**config.mk**
```make
export PLATFORM = ihp-sg13g2
export DESIGN_NAME = alu_cmd_issuer
export DESIGN_NICKNAME = d
export VERILOG_FILES = /design/src/rtl/alu_pkg.sv /design/src/rtl/alu_exp_fifo.sv /design/src/rtl/alu_cmd_issuer.sv
export SDC_FILE = /design/constraint.sdc
export NUM_CORES = 1
export LEC_CHECK = 0
export BUFFER_PORTS_ARGS = -buffer_cell sg13g2_buf_2
export CORE_MARGIN = 22
export CORE_UTILIZATION = 31
export DETAILED_ROUTE_END_ITERATION = 6
export SYNTH_ARGS = -nofsm -noshare
export SYNTH_HDL_FRONTEND = slang
export SYNTH_SLANG_ARGS = --single-unit
```
**constraint.sdc**
```tcl
create_clock -name clk -period 3.2 [get_ports clk]
set_input_delay 0.48 -clock clk [delete_from_list [all_inputs] [get_ports clk]]
set_output_delay 0.48 -clock clk [all_outputs]
set_load 0.02 [all_outputs]
```
**src/rtl/alu_pkg.sv**
```systemverilog
// alu_pkg: shared definitions for the ALU command interface.
//   - alu_op_e      : opcode encoding (ADD/SUB/MUL/DIV)
//   - issue_state_t : issuer FSM state encoding
//   - CMD_W/RES_W   : command and result widths
//   - A_LSB/B_LSB/OP_LSB : field positions inside the command word
//   - alu_expect()  : returns {dont_check, 9-bit expected result}
package alu_pkg;

  localparam int unsigned CMD_W  = 10;
  localparam int unsigned RES_W  = 9;
  localparam int unsigned A_LSB  = 0;
  localparam int unsigned B_LSB  = 4;
  localparam int unsigned OP_LSB = 8;

  typedef enum logic [1:0] {
    OP_ADD = 2'd0,
    OP_SUB = 2'd1,
    OP_MUL = 2'd2,
    OP_DIV = 2'd3
  } alu_op_e;

  typedef enum logic {
    ST_IDLE = 1'b0,
    ST_SEND = 1'b1
  } issue_state_t;

  // Bit RES_W is the don't-check flag (divide by zero); bits RES_W-1:0 the value.
  function automatic logic [RES_W:0] alu_expect(input logic [3:0] a,
                                                input logic [3:0] b,
                                                input alu_op_e    op);
    logic [RES_W-1:0] v;
    logic             dc;
    v  = '0;
    dc = 1'b0;
    case (op)
      OP_ADD: v = RES_W'(a) + RES_W'(b);
      OP_SUB: v = RES_W'(a) - RES_W'(b);
      OP_MUL: v = RES_W'(a) * RES_W'(b);
      OP_DIV: begin
        if (b == 4'd0) dc = 1'b1;
        else           v  = RES_W'(a / b);
      end
      default: v = '0;
    endcase
    return {dc, v};
  endfunction

endpackage

```
**src/rtl/alu_exp_fifo.sv**
```systemverilog
// alu_exp_fifo: circular scoreboard of expected results.
//   clk, rst      : clock, async active-high reset (empties the buffer)
//   i_push/i_data : write an entry (accepted when not full, or when popping)
//   i_pop/o_data  : o_data is the head; i_pop removes it when not empty
//   o_full/o_empty/o_count : occupancy status
module alu_exp_fifo #(
  parameter int unsigned DEPTH = 8,
  parameter int unsigned W     = 10
) (
  input  logic                     clk,
  input  logic                     rst,
  input  logic                     i_push,
  input  logic [W-1:0]             i_data,
  input  logic                     i_pop,
  output logic [W-1:0]             o_data,
  output logic                     o_full,
  output logic                     o_empty,
  output logic [$clog2(DEPTH):0]   o_count
);

  localparam int unsigned AW = $clog2(DEPTH);

  logic [AW:0]  r_wr;
  logic [AW:0]  r_rd;
  logic [W-1:0] r_mem [DEPTH];
  logic         w_do_push;
  logic         w_do_pop;

  // Extra MSB on each pointer distinguishes full from empty.
  assign o_empty   = (r_wr == r_rd);
  assign o_full    = (r_wr[AW] != r_rd[AW]) && (r_wr[AW-1:0] == r_rd[AW-1:0]);
  assign o_count   = r_wr - r_rd;
  assign o_data    = r_mem[r_rd[AW-1:0]];
  assign w_do_pop  = i_pop && !o_empty;
  // When full, a simultaneous pop frees the head slot that the push overwrites.
  assign w_do_push = i_push && (!o_full || w_do_pop);

  always_ff @(posedge clk or posedge rst) begin
    if (rst) begin
      r_wr <= '0;
      r_rd <= '0;
    end else begin
      if (w_do_push) r_wr <= r_wr + 1'b1;
      if (w_do_pop)  r_rd <= r_rd + 1'b1;
    end
  end

  always_ff @(posedge clk) begin
    if (w_do_push) r_mem[r_wr[AW-1:0]] <= i_data;
  end

endmodule

```
**src/rtl/alu_cmd_issuer.sv**
```systemverilog
// alu_cmd_issuer: initiator end of the ALU command interface.
//   clk, reset                 : clock, async active-high reset
//   host_valid/ready/a/b/op    : host operation input
//   req_data/valid/ready       : packed command {op,b,a} to the ALU input FIFO
//   rsp_data/valid/ready       : 9-bit results from the ALU output FIFO
//   outstanding                : commands issued but not yet answered
//   pass_cnt/fail_cnt          : saturating result-check counters
//   err_unexpected             : sticky, result with empty scoreboard
//   timeout                    : sticky watchdog flag
// Optional macro ALU_CMD_ISSUER_TIMEOUT_EN enables the response watchdog.
module alu_cmd_issuer
  import alu_pkg::*;
#(
  parameter int unsigned DEPTH          = 8,
  parameter int unsigned TIMEOUT_CYCLES = 64
) (
  input  logic                       clk,
  input  logic                       reset,
  input  logic                       host_valid,
  output logic                       host_ready,
  input  logic [3:0]                 host_a,
  input  logic [3:0]                 host_b,
  input  logic [1:0]                 host_op,
  output logic [9:0]                 req_data,
  output logic                       req_valid,
  input  logic                       req_ready,
  input  logic [8:0]                 rsp_data,
  input  logic                       rsp_valid,
  output logic                       rsp_ready,
  output logic [$clog2(DEPTH):0]     outstanding,
  output logic [15:0]                pass_cnt,
  output logic [15:0]                fail_cnt,
  output logic                       err_unexpected,
  output logic                       timeout
);

  localparam int unsigned CNT_W = $clog2(DEPTH) + 1;
  localparam logic [CNT_W-1:0] DEPTH_C = CNT_W'(DEPTH);

  issue_state_t     r_state;
  issue_state_t     w_state_nxt;
  logic [CMD_W-1:0] r_req_data;
  logic [CNT_W-1:0] r_outstanding;
  logic [15:0]      r_pass;
  logic [15:0]      r_fail;
  logic             r_err;
  logic             w_timeout;

  logic             w_host_fire;
  logic             w_req_fire;
  logic             w_rsp_fire;
  logic [CMD_W-1:0] w_cmd;
  logic [RES_W:0]   w_exp;
  logic [RES_W:0]   w_head;
  logic             w_sb_full;
  logic             w_sb_empty;
  logic [CNT_W-1:0] w_sb_count;
  logic             w_push;

  assign w_host_fire = host_valid && host_ready;
  assign w_req_fire  = req_valid && req_ready;
  assign w_rsp_fire  = rsp_valid && rsp_ready;

  always_comb begin
    w_cmd = '0;
    w_cmd[A_LSB +: 4]  = host_a;
    w_cmd[B_LSB +: 4]  = host_b;
    w_cmd[OP_LSB +: 2] = host_op;
  end

  assign w_exp  = alu_expect(host_a, host_b, alu_op_e'(host_op));
  assign w_push = w_host_fire && !w_sb_full;

  alu_exp_fifo #(
    .DEPTH (DEPTH),
    .W     (RES_W + 1)
  ) u_sb (
    .clk     (clk),
    .rst     (reset),
    .i_push  (w_push),
    .i_data  (w_exp),
    .i_pop   (w_rsp_fire),
    .o_data  (w_head),
    .o_full  (w_sb_full),
    .o_empty (w_sb_empty),
    .o_count (w_sb_count)
  );

  // FSM: state register
  always_ff @(posedge clk or posedge reset) begin
    if (reset) r_state <= ST_IDLE;
    else       r_state <= w_state_nxt;
  end

  // FSM: next state
  always_comb begin
    w_state_nxt = r_state;
    case (r_state)
      ST_IDLE: if (w_host_fire) w_state_nxt = ST_SEND;
      ST_SEND: if (req_ready)   w_state_nxt = ST_IDLE;
      default: w_state_nxt = ST_IDLE;
    endcase
  end

  // FSM: outputs. The scoreboard count equals outstanding plus any pending
  // command, so it is the admission test.
  always_comb begin
    req_valid  = (r_state == ST_SEND);
    rsp_ready  = !reset;
    host_ready = !reset && (r_state == ST_IDLE) && (w_sb_count < DEPTH_C) && !w_timeout;
  end

  always_ff @(posedge clk or posedge reset) begin
    if (reset) r_req_data <= '0;
    else if (w_host_fire) r_req_data <= w_cmd;
  end

  always_ff @(posedge clk or posedge reset) begin
    if (reset) begin
      r_outstanding <= '0;
    end else begin
      case ({w_req_fire, w_rsp_fire && (r_outstanding != '0)})
        2'b10:   r_outstanding <= r_outstanding + 1'b1;
        2'b01:   r_outstanding <= r_outstanding - 1'b1;
        default: r_outstanding <= r_outstanding;
      endcase
    end
  end

  always_ff @(posedge clk or posedge reset) begin
    if (reset) begin
      r_pass <= '0;
      r_fail <= '0;
      r_err  <= 1'b0;
    end else if (w_rsp_fire) begin
      if (w_sb_empty) begin
        r_err <= 1'b1;
      end else if (!w_head[RES_W]) begin
        if (w_head[RES_W-1:0] == rsp_data) begin
          if (r_pass != 16'hFFFF) r_pass <= r_pass + 1'b1;
        end else begin
          if (r_fail != 16'hFFFF) r_fail <= r_fail + 1'b1;
        end
      end
    end
  end

`ifdef ALU_CMD_ISSUER_TIMEOUT_EN
  localparam logic [15:0] TO_C = 16'(TIMEOUT_CYCLES);
  logic [15:0] r_wd;
  logic        r_timeout;

  always_ff @(posedge clk or posedge reset) begin
    if (reset) begin
      r_wd      <= '0;
      r_timeout <= 1'b0;
    end else if (w_rsp_fire || (r_outstanding == '0)) begin
      r_wd <= '0;
    end else begin
      if (r_wd != 16'hFFFF) r_wd <= r_wd + 1'b1;
      // r_wd holds cycles already waited; this edge completes one more.
      if (r_wd >= TO_C - 16'd1) r_timeout <= 1'b1;
    end
  end

  assign w_timeout = r_timeout;
`else
  assign w_timeout = 1'b0;
`endif

  assign req_data       = r_req_data;
  assign outstanding    = r_outstanding;
  assign pass_cnt       = r_pass;
  assign fail_cnt       = r_fail;
  assign err_unexpected = r_err;
  assign timeout        = w_timeout;

endmodule
```
**ihp-sg13g2_excerpts/config.mk**
```make
# Excerpt of ihp-sg13g2/config.mk
# The design's config.mk overrides what is set with ?=.
export DONT_USE_CELLS += \
sg13g2_lgcp_1 \
sg13g2_sighold \
sg13g2_slgcp_1 \
sg13g2_dfrbp_2
export IO_PLACER_V ?= Metal2
export IO_PLACER_H ?= Metal3
export MIN_ROUTING_LAYER    ?= Metal2
export MAX_ROUTING_LAYER    ?= Metal5
```
**ihp-sg13g2_excerpts/tech.lef**
```lef
# Excerpt of ihp-sg13g2/lef/sg13g2_tech.lef
LAYER Metal1
  TYPE ROUTING ;
  DIRECTION HORIZONTAL ;
  PITCH 0.42 ;
  WIDTH 0.16 ;
END Metal1
LAYER Metal2
  TYPE ROUTING ;
  DIRECTION VERTICAL ;
  PITCH 0.48 ;
  WIDTH 0.20 ;
END Metal2
LAYER Metal3
  TYPE ROUTING ;
  DIRECTION HORIZONTAL ;
  PITCH 0.42 ;
  WIDTH 0.20 ;
END Metal3
LAYER Metal4
  TYPE ROUTING ;
  DIRECTION VERTICAL ;
  PITCH 0.48 ;
  WIDTH 0.20 ;
END Metal4
LAYER Metal5
  TYPE ROUTING ;
  DIRECTION HORIZONTAL ;
  PITCH 0.42 ;
  WIDTH 0.20 ;
END Metal5
# Excerpt of ihp-sg13g2/lef/sg13g2_stdcell.lef
SITE CoreSite
  CLASS CORE ;
  SIZE 0.48 BY 3.78 ;
END CoreSite
```
**ihp-sg13g2_excerpts/setRC.tcl**
```tcl
# Excerpt of ihp-sg13g2/setRC.tcl
# Resistance in kohm and capacitance in pF, per um of wire. Final timing uses extracted values instead.
set_layer_rc -layer Metal2 -resistance 2.53519E-03 -capacitance 1.69121E-04
set_layer_rc -layer Metal3 -resistance 1.54329E-03 -capacitance 1.82832E-04
set_layer_rc -layer Metal4 -resistance 6.31424E-04 -capacitance 1.66454E-04
set_layer_rc -layer Metal5 -resistance 6.84051E-04 -capacitance 8.57431E-05
set_wire_rc -signal -resistance 2.07259E-03 -capacitance 1.73072E-04
set_wire_rc -clock -resistance 2.48603E-03 -capacitance 1.44812E-04
```
**ihp-sg13g2_excerpts/cells.lib**
```liberty
/* Excerpt of the cell library that the flow read, with its values unchanged. It holds, for a
   selection of cell families, the type with the most total area after synthesis of the first run.
   It also covers part of the worst setup path after synthesis of the first run. Delay tables are
   given for some arcs of that path, cut to the rows and columns near its slews and loads. Of an
   arc's conditions, only those that set its delay on the path are kept. The other tables are
   samples, cut to their first index points. Other cells, attributes and tables are omitted. */
/* ihp-sg13g2/lib/sg13g2_stdcell_typ_1p20V_25C.lib */
library (sg13g2_stdcell_typ_1p20V_25C) {
  delay_model : table_lookup;
  capacitive_load_unit (1,pf);
  leakage_power_unit : "1pW";
  time_unit : "1ns";
  voltage_unit : "1V";
  nom_temperature : 25;
  nom_voltage : 1.2;
  operating_conditions (sg13g2_stdcell_typ_1p20V_25C) {
    process : 1;
    temperature : 25;
    voltage : 1.2;
  }
  lu_table_template (TIMING_DELAY_7x7ds1) {
    variable_1 : input_net_transition;
    variable_2 : total_output_net_capacitance;
  }
  power_lut_template (passive_POWER_7x1ds1) {
    variable_1 : input_transition_time;
  }
  cell (sg13g2_and3_1) {
    area : 12.7008;
    pin (X) {
      direction : "output";
      function : "(A*B*C)";
      max_capacitance : 0.3;
      timing () {
        related_pin : "A";
        timing_sense : positive_unate;
        timing_type : combinational;
        cell_rise (TIMING_DELAY_7x7ds1) {
          index_1 ("0.0186, 0.0966");
          index_2 ("0.001, 0.0234");
          values ( \
            "0.0899004, 0.165508", \
            "0.1217, 0.197818" \
          );
        }
      }
    }
    pin (A) {
      direction : "input";
      capacitance : 0.00253572;
      rise_capacitance : 0.0025286;
      fall_capacitance : 0.00254283;
    }
    pin (B) {
      direction : "input";
      capacitance : 0.00251441;
      rise_capacitance : 0.00255653;
      fall_capacitance : 0.00247229;
    }
    pin (C) {
      direction : "input";
      capacitance : 0.00252248;
      rise_capacitance : 0.00257661;
      fall_capacitance : 0.00246835;
    }
  }
  cell (sg13g2_buf_4) {
    area : 14.5152;
    pin (X) {
      direction : "output";
      function : "A";
      max_capacitance : 1.2;
      timing () {
        related_pin : "A";
        timing_sense : positive_unate;
        timing_type : combinational;
        cell_rise (TIMING_DELAY_7x7ds1) {
          index_1 ("0.0186, 0.0966, 0.174");
          index_2 ("0.001, 0.0936");
          values ( \
            "0.0708627, 0.146472", \
            "0.112562, 0.189354", \
            "0.142069, 0.221334" \
          );
        }
      }
    }
    pin (A) {
      direction : "input";
      capacitance : 0.00370215;
      rise_capacitance : 0.0038592;
      fall_capacitance : 0.00354511;
    }
  }
  cell (sg13g2_dfrbpq_1) {
    area : 48.9888;
    cell_leakage_power : 510.516;
    pin (Q) {
      direction : "output";
      function : "IQ";
      max_capacitance : 0.3;
    }
    pin (CLK) {
      direction : "input";
      capacitance : 0.00276968;
      rise_capacitance : 0.00296935;
      fall_capacitance : 0.00253673;
      internal_power () {
        rise_power (passive_POWER_7x1ds1) {
          index_1 ("0.0186, 0.0966");
          values ( \
            "0.0110468, 0.0106605" \
          );
        }
      }
    }
    pin (D) {
      direction : "input";
      capacitance : 0.00141962;
      rise_capacitance : 0.00140953;
      fall_capacitance : 0.00142972;
    }
    pin (RESET_B) {
      direction : "input";
      capacitance : 0.00508666;
      rise_capacitance : 0.00509659;
      fall_capacitance : 0.00507838;
    }
    ff (IQ,IQN) {
      clear : "RESET_B'";
      clocked_on : "CLK";
      next_state : "D";
    }
  }
  cell (sg13g2_inv_1) {
    area : 5.4432;
    pin (Y) {
      direction : "output";
      function : "!(A)";
      max_capacitance : 0.3;
      timing () {
        related_pin : "A";
        timing_sense : negative_unate;
        timing_type : combinational;
        cell_rise (TIMING_DELAY_7x7ds1) {
          index_1 ("0.0186, 0.0966, 0.174");
          index_2 ("0.001, 0.0234, 0.039, 0.0648, 0.108, 0.18, 0.3");
          values ( \
            "0.0205647, 0.0848969, 0.128137, 0.199515, 0.318905, 0.518173, 0.849492", \
            "0.0398334, 0.127379, 0.172342, 0.243951, 0.363448, 0.563548, 0.894211", \
            "0.0494593, 0.16103, 0.211237, 0.285953, 0.405855, 0.604919, 0.93662" \
          );
        }
      }
    }
    pin (A) {
      direction : "input";
      capacitance : 0.00286745;
      rise_capacitance : 0.0029192;
      fall_capacitance : 0.00281571;
    }
  }
  cell (sg13g2_mux2_1) {
    area : 18.144;
    cell_leakage_power : 246.339;
    pin (X) {
      direction : "output";
      function : "(!S*A0)+(S*A1)";
      max_capacitance : 0.3;
    }
    pin (A0) {
      direction : "input";
      capacitance : 0.00278055;
      rise_capacitance : 0.00282301;
      fall_capacitance : 0.00273808;
    }
    pin (A1) {
      direction : "input";
      capacitance : 0.00288461;
      rise_capacitance : 0.0029269;
      fall_capacitance : 0.00284232;
    }
    pin (S) {
      direction : "input";
      capacitance : 0.00505031;
      rise_capacitance : 0.00509659;
      fall_capacitance : 0.00500403;
    }
  }
  cell (sg13g2_nand2_1) {
    area : 7.2576;
    cell_leakage_power : 81.2456;
    pin (Y) {
      direction : "output";
      function : "!(A*B)";
      max_capacitance : 0.3;
      timing () {
        related_pin : "A";
        timing_sense : negative_unate;
        timing_type : combinational;
        cell_fall (TIMING_DELAY_7x7ds1) {
          index_1 ("0.0966, 0.174, 0.3294, 0.6408, 1.263, 2.5074");
          index_2 ("0.001, 0.0234, 0.039");
          values ( \
            "0.0529312, 0.165599, 0.230177", \
            "0.0657727, 0.201198, 0.27019", \
            "0.083334, 0.257155, 0.338092", \
            "0.108238, 0.339725, 0.442995", \
            "0.142924, 0.458353, 0.594399", \
            "0.191579, 0.617376, 0.80621" \
          );
        }
      }
    }
    pin (A) {
      direction : "input";
      capacitance : 0.00288593;
      rise_capacitance : 0.00292764;
      fall_capacitance : 0.00284422;
    }
    pin (B) {
      direction : "input";
      capacitance : 0.00297812;
      rise_capacitance : 0.00309603;
      fall_capacitance : 0.0028602;
    }
  }
  cell (sg13g2_nor2_2) {
    area : 10.8864;
    pin (Y) {
      direction : "output";
      function : "!(A+B)";
      max_capacitance : 0.3;
      timing () {
        related_pin : "A";
        timing_sense : negative_unate;
        timing_type : combinational;
        cell_rise (TIMING_DELAY_7x7ds1) {
          index_1 ("0.174, 0.3294");
          index_2 ("0.001, 0.0234, 0.039");
          values ( \
            "0.0745904, 0.16073, 0.209575", \
            "0.0886413, 0.198483, 0.254663" \
          );
        }
      }
    }
    pin (A) {
      direction : "input";
      capacitance : 0.00580332;
      rise_capacitance : 0.0057576;
      fall_capacitance : 0.00584904;
    }
    pin (B) {
      direction : "input";
      capacitance : 0.00560432;
      rise_capacitance : 0.00575112;
      fall_capacitance : 0.00545751;
    }
  }
  cell (sg13g2_xnor2_1) {
    area : 14.5152;
    cell_leakage_power : 194.767;
    pin (Y) {
      direction : "output";
      function : "!(A^B)";
      max_capacitance : 0.3;
      timing () {
        related_pin : "B";
        timing_sense : positive_unate;
        timing_type : combinational;
        when : "A";
        cell_fall (TIMING_DELAY_7x7ds1) {
          index_1 ("0.0186, 0.0966");
          index_2 ("0.001, 0.0234");
          values ( \
            "0.0719399, 0.16319", \
            "0.103958, 0.197621" \
          );
        }
      }
    }
    pin (A) {
      direction : "input";
      capacitance : 0.00562179;
      rise_capacitance : 0.00565498;
      fall_capacitance : 0.0055886;
    }
    pin (B) {
      direction : "input";
      capacitance : 0.00508831;
      rise_capacitance : 0.00510961;
      fall_capacitance : 0.00506701;
    }
  }
}
```
# Yosys cells after proc, flatten, opt, wreduce, memory -nomap -nowiden
# Memory sizes are Yosys's and may differ from the RTL's.
# Index checks and enable logic that the tools add are counted.
[word_totals]
latchBits = 0
out_inout_bits = 51
input_bits = 24
mem_count = 1
romBits = 0
ram_bits = 80
regBits = 56
wordCells = 67
[classes]
n_mux = 10
eq_ne = 11
addsub = 9
shifts = 0
multipliers = 1
order_cmp = 1
n_reduce_logical = 21
bitwise_logic = 4
div_mod_pow = 1
[mem_list]
columns = ["name", "words", "word_bits", "read_ports", "rd_ports_with_merged_regs", "wr", "line_no", "source"]
rows = [
  ["u_sb.r_mem", 8, 10, 1, 0, 1, "alu_exp_fifo.sv:25", "logic [W-1:0] r_mem [DEPTH];"],
]
[ops]
columns = ["cell", "n"]
rows = [
  ["one-hot mux 9 bit (4 select lines)", 1],
  ["adder 16 x 1 -> 16 bit, second input constant", 2],
  ["inequality test 16 bit, second input constant", 2],
  ["adder 4 x 1 -> 4 bit, second input constant", 3],
  ["logical AND 1 bit", 10],
  ["AND reduction 5 bit", 2],
  ["divider 4 x 4 -> 9 bit", 1],
  ["== test 9 bit", 1],
  ["2-to-1 mux 9 bit", 1],
  ["multiplier 4 x 4 -> 8 bit", 1],
  ["one-hot mux 4 bit (2 select lines)", 1],
  ["== test 2 bit, second input constant", 3],
  ["2-to-1 mux 1 bit", 6],
  ["adder 4 x 4 -> 5 bit", 1],
  ["subtractor 4 x 4 -> 5 bit", 1],
  ["== test 2 x 1 -> 1 bit, second input constant", 2],
  ["== test 4 bit", 1],
  ["logical NOT 4 bit", 1],
  ["< comparator 4 bit, second input constant", 1],
  ["NOT 1 bit", 4],
  ["nonzero test 4 bit", 1],
  ["subtractor 4 x 1 -> 4 bit, second input constant", 1],
  ["subtractor 4 bit", 1],
  ["== test 3 bit", 1],
  ["other kinds (7)", 9],
]

# Depth between registers and ports, before layout
# Gate-level depths: netlist of the first run.
[logic_depth]
word_depth = 8
depth_mapped = 13
ltp_nobuf = 8

# Cells and area by module
# Synthesis of the first run repeated with hierarchy kept, for this count alone.
[hier_totals]
hier_cells = 741
area_unflattened_um2 = 14211.8
[modules_own_cells]
columns = ["module", "area_per_inst_um2", "cells_each", "seq_area_each_um2", "n_inst"]
rows = [
  ["alu_exp_fifo", 7644.1, 290, 4311.0, 1],
  ["alu_cmd_issuer", 6567.7, 451, 2351.5, 1],
]

# Worst setup path before layout of the first run
# OpenSTA, ideal clock, no wires.
[synth_path]
path_type = "input to register"
startpoint = "input port reset"
endpoint = "register r_fail[12], in the netlist fail_cnt[12]"
t_required_ns = 3.075
cell_stages = 10
setup_slack_ns = 0.507
setup_time_ns = 0.125
path_buffers = 2
arrival_time_ns = 2.568
cell_sequence = "inv_1 > nand2_1 > nor2_2 > nand2_1 > inv_1 > and3_1 > buf_4 > buf_4 > nand3_1 > xnor2_1"
[synth_between]
elab_chain_len = 3
[synth_rtl]
columns = ["element", "line_no", "source"]
rows = [
  ["start, declared", "alu_cmd_issuer.sv:18", "input logic reset,"],
  ["logical NOT 1 bit (no source line)", "-", ""],
  ["logical AND 1 bit", "alu_cmd_issuer.sv:62", "assign w_rsp_fire = rsp_valid && rsp_ready;"],
  ["AND reduction 5 bit (no source line)", "-", ""],
  ["end signal, assigned", "alu_cmd_issuer.sv:142", "if (r_fail != 16'hFFFF) r_fail <= r_fail + 1'b1;"],
  ["end, declared", "alu_cmd_issuer.sv:45", "logic [15:0] r_fail;"],
]
# No other way between the ends.
# A chain may end at the register's enable or synchronous reset.

# Worst setup path after layout of the first run
[layout_path]
startpoint = "register u_sb.r_rd[1]"
endpoint = "register r_pass[3], in the netlist pass_cnt[3]"
[layout_between]
elab_chain_len = 3
elab_cells_between_ends = 6
classes_between = "2 x eq/ne; 2 x bitwise; 1 x reduce/logical; 1 x memory"
[layout_rtl]
columns = ["element", "line_no", "source"]
rows = [
  ["start, declared", "alu_exp_fifo.sv:24", "logic [AW:0] r_rd;"],
  ["start signal, assigned", "alu_exp_fifo.sv:44", "if (w_do_pop) r_rd <= r_rd + 1'b1;"],
  ["memory (8 x 10 bit) / == test 4 bit (equally long branches)", "-", ""],
  ["== test 9 bit / NOT 1 bit (equally long branches)", "-", ""],
  ["AND reduction 5 bit (no source line) *", "-", ""],
  ["end signal, assigned", "alu_cmd_issuer.sv:140", "if (r_pass != 16'hFFFF) r_pass <= r_pass + 1'b1;"],
  ["end, declared", "alu_cmd_issuer.sv:44", "logic [15:0] r_pass;"],
]
# Mark *: on every way between the ends. The rest lies on a longest branch, timed or not.

# Use of the excerpt's cells after synthesis of the first run
[synth_cell_usage]
columns = ["cell", "n", "total_area_um2"]
rows = [
  ["dfrbpq_1", 136, 6662.5],
  ["mux2_1", 89, 1614.8],
  ["xnor2_1", 47, 682.2],
  ["nand2_1", 58, 420.9],
  ["buf_4", 10, 145.2],
  ["inv_1", 20, 108.9],
  ["and3_1", 4, 50.8],
  ["nor2_2", 4, 43.5],
  ["other types (29)", 377, 4421.3],
  ["all cells", 745, 14150.1],
]

# Worst setup path after synthesis of the first run, arc by arc
# OpenSTA, ideal clock, no wires.
[synth_launch]
path_type = "input to register"
port_arrival_ns = 0.4800
[synth_arcs]
columns = ["cell", "arc", "edges", "in_slew_ns", "output_load_pF", "arc_delay_ns", "out_arrival_ns"]
rows = [
  ["inv_1", "A->Y", "fall->rise", 0.0000, 0.3142, 0.8780, 1.3580],
  ["nand2_1", "A->Y", "rise->fall", 1.2686, 0.0170, 0.3682, 1.7262],
  ["nor2_2", "A->Y", "fall->rise", 0.3062, 0.0175, 0.1647, 1.8908],
  ["nand2_1", "A->Y", "rise->fall", 0.1232, 0.0117, 0.1149, 2.0058],
  ["inv_1", "A->Y", "fall->rise", 0.0929, 0.0056, 0.0568, 2.0626],
  ["and3_1", "A->X", "rise->rise", 0.0454, 0.0039, 0.1105, 2.1731],
  ["buf_4", "A->X", "rise->rise", 0.0362, 0.0178, 0.0940, 2.2671],
  ["buf_4", "A->X", "rise->rise", 0.0358, 0.0331, 0.1063, 2.3734],
  ["nand3_1", "C->Y", "rise->fall", 0.0501, 0.0051, 0.0925, 2.4660],
  ["xnor2_1", "B->Y", "fall->fall", 0.0864, 0.0014, 0.1016, 2.5676],
]
[synth_path_end]
arrival_time_ns = 2.5676
t_required_ns = 3.0748
setup_slack_ns = 0.5072

==> results of run 1 <==
[flip-flops by register name, indices dropped and copies added (netlist names)]
signal,count
outstanding,4
pass_cnt,16
fail_cnt,16
err_unexpected,1
u_sb.r_wr,4
req_valid,1
u_sb.r_rd,4
req_data,10
u_sb.r_mem,80
[final timing paths]
check	start	to	slack [ns]	depth (start not counted)
max	u_sb.r_rd[1]	pass_cnt[3]	0.77	11
min reg2reg	req_data[4]	req_data[4]	0.28	2
min in group asynchronous	reset	fail_cnt[8]	0.57	3
max reg2reg	u_sb.r_rd[1]	pass_cnt[3]	0.77	11
min	req_ready	req_valid	0.26	2
max in group asynchronous	reset	req_data[2]	1.68	7
[kinds of logic after synthesis]
family / after synthesis
simple gates: 243
flops: 136
other cells: 2
compound gates: 97
mux: 109
xor+xnor: 68
buf+inv: 90
[cells in the final DEF (no fill, tap or decap), types with 21 or more instances in the layout]
master / instances
dfrbpq_1: 136
nor2b_1: 23
nand3_1: 30
a21oi_1: 33
buf_1: 52
nor2_1: 30
nand2_1: 58
mux2_1: 89
buf_2: 74
o21ai_1: 40
xor2_1: 21
inv_1: 28
nand4_1: 23
tiehi: 80
buf_8: 33
xnor2_1: 47
[stage by stage]
stage | instance area, um2 | hold slack [ns] | setup slack [ns]
after floorplan | 14700 | 0.261 | 0.507
after global routing | 16600 | 0.242 | 0.510
after global placement | 15000 | 0.274 | 0.772
after detailed placement | 15000 | 0.279 | 0.771
final | 16600 | 0.262 | 0.773
after CTS | 16600 | 0.236 | 0.732
[report_power, final]
part | internal (W) | total [W] | switching (W)
sequential | 0.00304 | 0.00328 | 0.000247
clock | 0.00149 | 0.00211 | 0.000619
combinational | 0.000835 | 0.00150 | 0.000665
total | 0.00536 | 0.00689 | 0.00153
[cell type report]
class,instances,area (um2),area share (%)
sequential,136,6660,40.2
multi-input combinational,517,6560,39.6
clock buffer,49,1500,9.08
timing repair buffer,126,1050,6.33
tie,81,588,3.55
inverter,26,152,0.920
clock inverter,8,43.5,0.263
[metal layers]
| metal | up-vias | GRT usage (%) | wire [um] |
|---|---|---|---|
| Metal4 | 0 | 0.0994 | 416 |
| Metal2 | 2656 | 12.6 | 13500 |
| Metal1 | 3040 | - | - |
| Metal3 | 95 | 9.43 | 13100 |
| Metal5 | - | 0 | 0 |
[worst max-delay path, cell delays in order, from the launching register on]
cell and delay [ns]:
dfrbpq_1 0.31, buf_1 0.30, buf_1 0.20, mux4_1 0.17, mux2_1 0.14, xor2_1 0.11
nor2_1 0.10, nand3_1 0.23, nor3_2 0.26, buf_1 0.21, nand4_1 0.16, xnor2_1 0.12
==> flow_metrics.py, run 1 <==
metrics = {
    "outcome": {
        "status": "complete, but fails checks",
        "violations": "max-fanout violations",
    },
    "clock_tree": {
        "hold_buffers": 0,
        "clockBufferDepth": 3,
        "cts-root-buf": "buf_8",
        "cts_sinks": 136,
        "cts_setup_buffers": 0,
        "htreeDepth": 5,
        "cts_tree": "done",
        "cts_resized": 0,
        "clk_pin_slew_ns": 0.02,
        "cts_made_buffers": 49,
        "clkLatencyLatePin_ns": 0.37,
    },
    "finish": {
        "areaGrowthSynthToFinish_pct": 17.0,
        "final_layout_size_suffix_gt1_share_pct": 14.7,
        "n_fill_cell": 2801,
        "finish.utilization_pct": 36.7,
        "antenna_cells": 0,
        "fin_nets": 961,
        "fin_cells": 943,
    },
    "logic_synthesis": {
        "synth.cell_area_um2": 14200,
        "ys_seq_area_share_pct": 47.1,
        "synthSimpleGateAreaFrac_pct": 15.8,
        "synth_seq_cells": 136,
        "yosys.area.top_type": "dfrbpq_1",
        "synth_comb_area_leader": "multiplexers",
        "synthFlopType": "dfrbpq_1",
        "synthMuxAreaShare_pct": 16.8,
        "yosysUniqueCellTypes": 37,
        "synth_top_area_share_pct": 47.1,
        "yosys_warnings": 1,
        "syn_area_per_cell_um2": 19.0,
        "synthXorXnorAreaFrac_pct": 6.98,
        "synth-compound-area-share_pct": 6.79,
        "synth_area_leaders": "dfrbpq_1 (47%), mux2_1 (11%), mux4_1 (5.4%)",
        "synth.most_common_cell": "dfrbpq_1",
        "synth_cells": 745,
        "yosys-top-cells-count": "dfrbpq_1 (136), mux2_1 (89), nand2_1 (58), xnor2_1 (47), o21ai_1 (40)",
    },
    "job": {
        "max_cap_viol_count": 0,
    },
    "sta": {
        "timing.final.crit_share_pct": 75.9,
        "fin_crit_ns": 2.43,
        "setup_tns_ns": 0,
        "relSlewSlack_pct": 77.1,
        "setup_viol": 0,
        "tightest_slew_ns": 0.574,
        "drv_fanout": 1,
        "grt_setup_unrepaired": "no",
        "slew_viol_final": 0,
        "hold_viol_final": 0,
        "fmax_mhz": 412,
        "fin_worst_skew_ns": 0.00825,
    },
    "routing": {
        "drc": 0,
        "drtAntennaViolNets": 0,
        "num_vias": 5791,
        "wl_per_cell_um": 28.6,
        "via_per_inst": 6.14,
        "drt-pass1-iter-count": 4,
        "drt-total-wl_um": 27000,
        "drt_iter0_markers": 295,
    },
    "grt": {
        "grt_pass1_vias": 6119,
        "grt-ovfl-total": 0,
        "antenna_found_initial": 0,
        "grt_max_degree": 17,
        "grt_pass1_wl_um": 42100,
        "grt_util_all_layers_pct": 5.45,
    },
    "floorplanning": {
        "start_util_pct": 31.4,
        "io_pins": 75,
        "tapCellCount": 0,
        "coreArea_um2": 45100,
        "fp.dieH_um": 258,
        "die_w_um": 258,
        "num_rows": 56,
        "dieArea_um2": 66400,
    },
    "worst_setup_path": {
        "cp-end-kind": "flop",
        "critical_path_required_ns": 3.44,
        "worstSetupStartpointType": "flop",
        "crit_arrival_ns": 2.67,
        "critPathMaxFanout": 8,
        "critPathKind": "reg2reg",
    },
    "placement": {
        "numPortBuffers": 73,
        "hpwl_um": 20400,
        "place_inst": 886,
        "place.gp.congestion": 0.530,
    },
    "power_and_ir_drop": {
        "vdd_drop_max_v": 0.00801,
        "finalPower_w": 0.00689,
        "p_leak_nw": 1890,
        "p_per_area_nw_per_um2": 416,
    },
    "worst_hold_path": {
        "holdCritPathClass": "in2reg",
    },
}
(Power assumes the default switching activity.)
==> inputs of run 2 (changes only) <==
clock period = 2.3 ns   (was 3.2 ns; I/O delays follow)
==> run 2 against run 1 <==
Compared with the run above: the run still ends with max-fanout violations unresolved; setup slack worse by 0.53 ns; final area up 1.3%; sequential power up 39%; flip-flop and latch count unchanged; critical endpoint is now u_sb.r_mem[2][1]; largest power group unchanged.
==> flow_metrics.py, run 2 (synthesis gave the netlist of run 1 again) <==
metrics = {
    "outcome": {
        "status": "complete, but fails checks",
        "violations": "max-fanout violations",
    },
    "finish": {
        "largest_register_ffs": 80,
        "fin_nets": 982,
        "final_common_cell": "dfrbpq_1",
        "final_cell_mix": "dfrbpq_1 (136), mux2_1 (89), tiehi (80), buf_2 (79), buf_1 (64)",
        "final_layout_size_suffix_gt1_share_pct": 15.5,
        "areaGrowthSynthToFinish_pct": 18.6,
        "antenna_cells": 0,
    },
    "clock_tree": {
        "cts_tree": "done",
        "hold_buffers": 0,
        "clockBufferDepth": 3,
        "htreeDepth": 5,
        "cts_sinks": 136,
        "clk_pin_slew_ns": 0.02,
        "cts_made_buffers": 49,
        "cts-root-buf": "buf_8",
        "clkLatencyLatePin_ns": 0.37,
        "cts_resized": 0,
    },
    "sta": {
        "fin_crit_ns": 2.06,
        "slew_viol_final": 0,
        "fin_worst_skew_ns": 0.0189,
        "relSlewSlack_pct": 85.3,
        "drv_fanout": 1,
        "setup_tns_ns": 0,
        "setup_viol": 0,
        "tightest_slew_ns": 0.369,
        "fmax_mhz": 485,
        "timing.final.crit_share_pct": 89.7,
        "hold_ws_ns": 0.138,
        "grt_setup_unrepaired": "no",
        "hold_viol_final": 0,
    },
    "floorplanning": {
        "num_rows": 56,
        "io_pins": 75,
        "coreArea_um2": 45100,
        "dieArea_um2": 66400,
        "tapCellCount": 0,
        "start_util_pct": 31.4,
        "die_w_um": 258,
        "fp.dieH_um": 258,
    },
    "worst_hold_path": {
        "holdCritPathClass": "in2reg",
    },
    "worst_setup_path": {
        "cp-end-kind": "flop",
        "cp_cell_sequence": "buf_1 > nor2b_1 > a221oi_1 > or3_1 > a21o_1 > nor2_2 > nand3_1 > inv_2 > mux2_1",
        "critPathTopFamily": "simple AND/OR/NAND/NOR gates",
        "max_stage_delay_ns": 0.31,
        "critical_path.slowest_cell": "dfrbpq_1",
        "path_buf_inv": 2,
        "critPathKind": "reg2reg",
        "worstSetupStartpointType": "flop",
        "critPathMaxFanout": 8,
        "crit_arrival_ns": 2.32,
        "critical_path_required_ns": 2.55,
    },
    "routing": {
        "drt-pass1-iter-count": 4,
        "drt-total-wl_um": 26600,
        "drc": 0,
        "drtAntennaViolNets": 0,
        "num_vias": 5763,
        "wl_per_cell_um": 27.5,
        "drt_iter0_markers": 256,
        "via_per_inst": 5.98,
    },
    "grt": {
        "grt_util_all_layers_pct": 5.36,
        "grt-ovfl-total": 0,
        "grt_pass1_vias": 6120,
        "antenna_found_initial": 0,
        "grt_pass1_wl_um": 41500,
        "grt_max_degree": 17,
    },
    "placement": {
        "numPortBuffers": 73,
        "place.gp.congestion": 0.525,
        "hpwl_um": 20100,
    },
    "job": {
        "max_cap_viol_count": 0,
    },
    "power_and_ir_drop": {
        "p_leak_nw": 1870,
        "p_per_area_nw_per_um2": 574,
        "vdd_drop_max_v": 0.00663,
        "finalPower_w": 0.00964,
    },
}
==> run 2: cell types whose count changed in the layout (fill, tap and decap cells not counted) <==
cell and delta:
buf_1 +12, inv_2 +1, inv_1 -1, buf_2 +5
buf_8 +3, buf_4 +1
==> run 2: metal layers <==
metal	global-route usage, %	vias to the layer above	routed length [um]
Metal2	12.5	2606	13400
Metal5	0	-	5
Metal4	0	2	373
Metal3	9.25	74	12800
Metal1	-	3081	-
==> run 2: worst paths after layout <==
check	start	endpoint	slack, ns	cells past startpoint
worst max-delay path	u_sb.r_rd[0]	u_sb.r_mem[2][1]	0.24	9
min in group asynchronous	reset	outstanding[0]	0.25	2
max in group asynchronous	reset	pass_cnt[0]	1.31	5
worst max register to register	u_sb.r_rd[0]	u_sb.r_mem[2][1]	0.24	9
worst min register to register	req_data[7]	req_data[7]	0.28	2
worst min-delay path	req_ready	req_valid	0.14	2
==> run 2: final cells by class <==
class                           instances  area [um2]
Multi-Input combinational cell        517        6560
Tie cell                               81         588
Sequential cell                       136        6660
Timing Repair Buffer                  147        1270
Fill cell                            2815       28300
Clock inverter                          8        43.5
Inverter                               26         154
Clock buffer                           49        1500
==> run 2: worst reg2reg max path, stage by stage, from the launching register on <==
cell and delay [ns]:
dfrbpq_1 0.31, buf_1 0.19, nor2b_1 0.13, a221oi_1 0.09
or3_1 0.17, a21o_1 0.22, nor2_2 0.15, nand3_1 0.27
inv_2 0.23, mux2_1 0.20
==> run 2: per-stage QoR <==
step                instances  worst slack [ns]  area [um2]  util (%)
detailed placement        905            0.0991       15200      33.7
floorplan                 824             0.296       14700         -
global route              964            0.0654       16800      37.2
CTS                       962            0.0763       16800      37.2
global placement          905            0.0931       15200      33.7
finish                    964             0.238       16800      37.2
==> run 2: power by group <==
part | switching, W | total (W) | internal [W]
logic | 0.000918 | 0.00212 | 0.00121
clock network | 0.000872 | 0.00294 | 0.00207
registers | 0.000345 | 0.00457 | 0.00422
==> run 2: timing repair <==
action,in CTS,in global routing
setup buffers,0,2
endpoints found under the setup margin,0,5
hold endpoints to repair,0,0
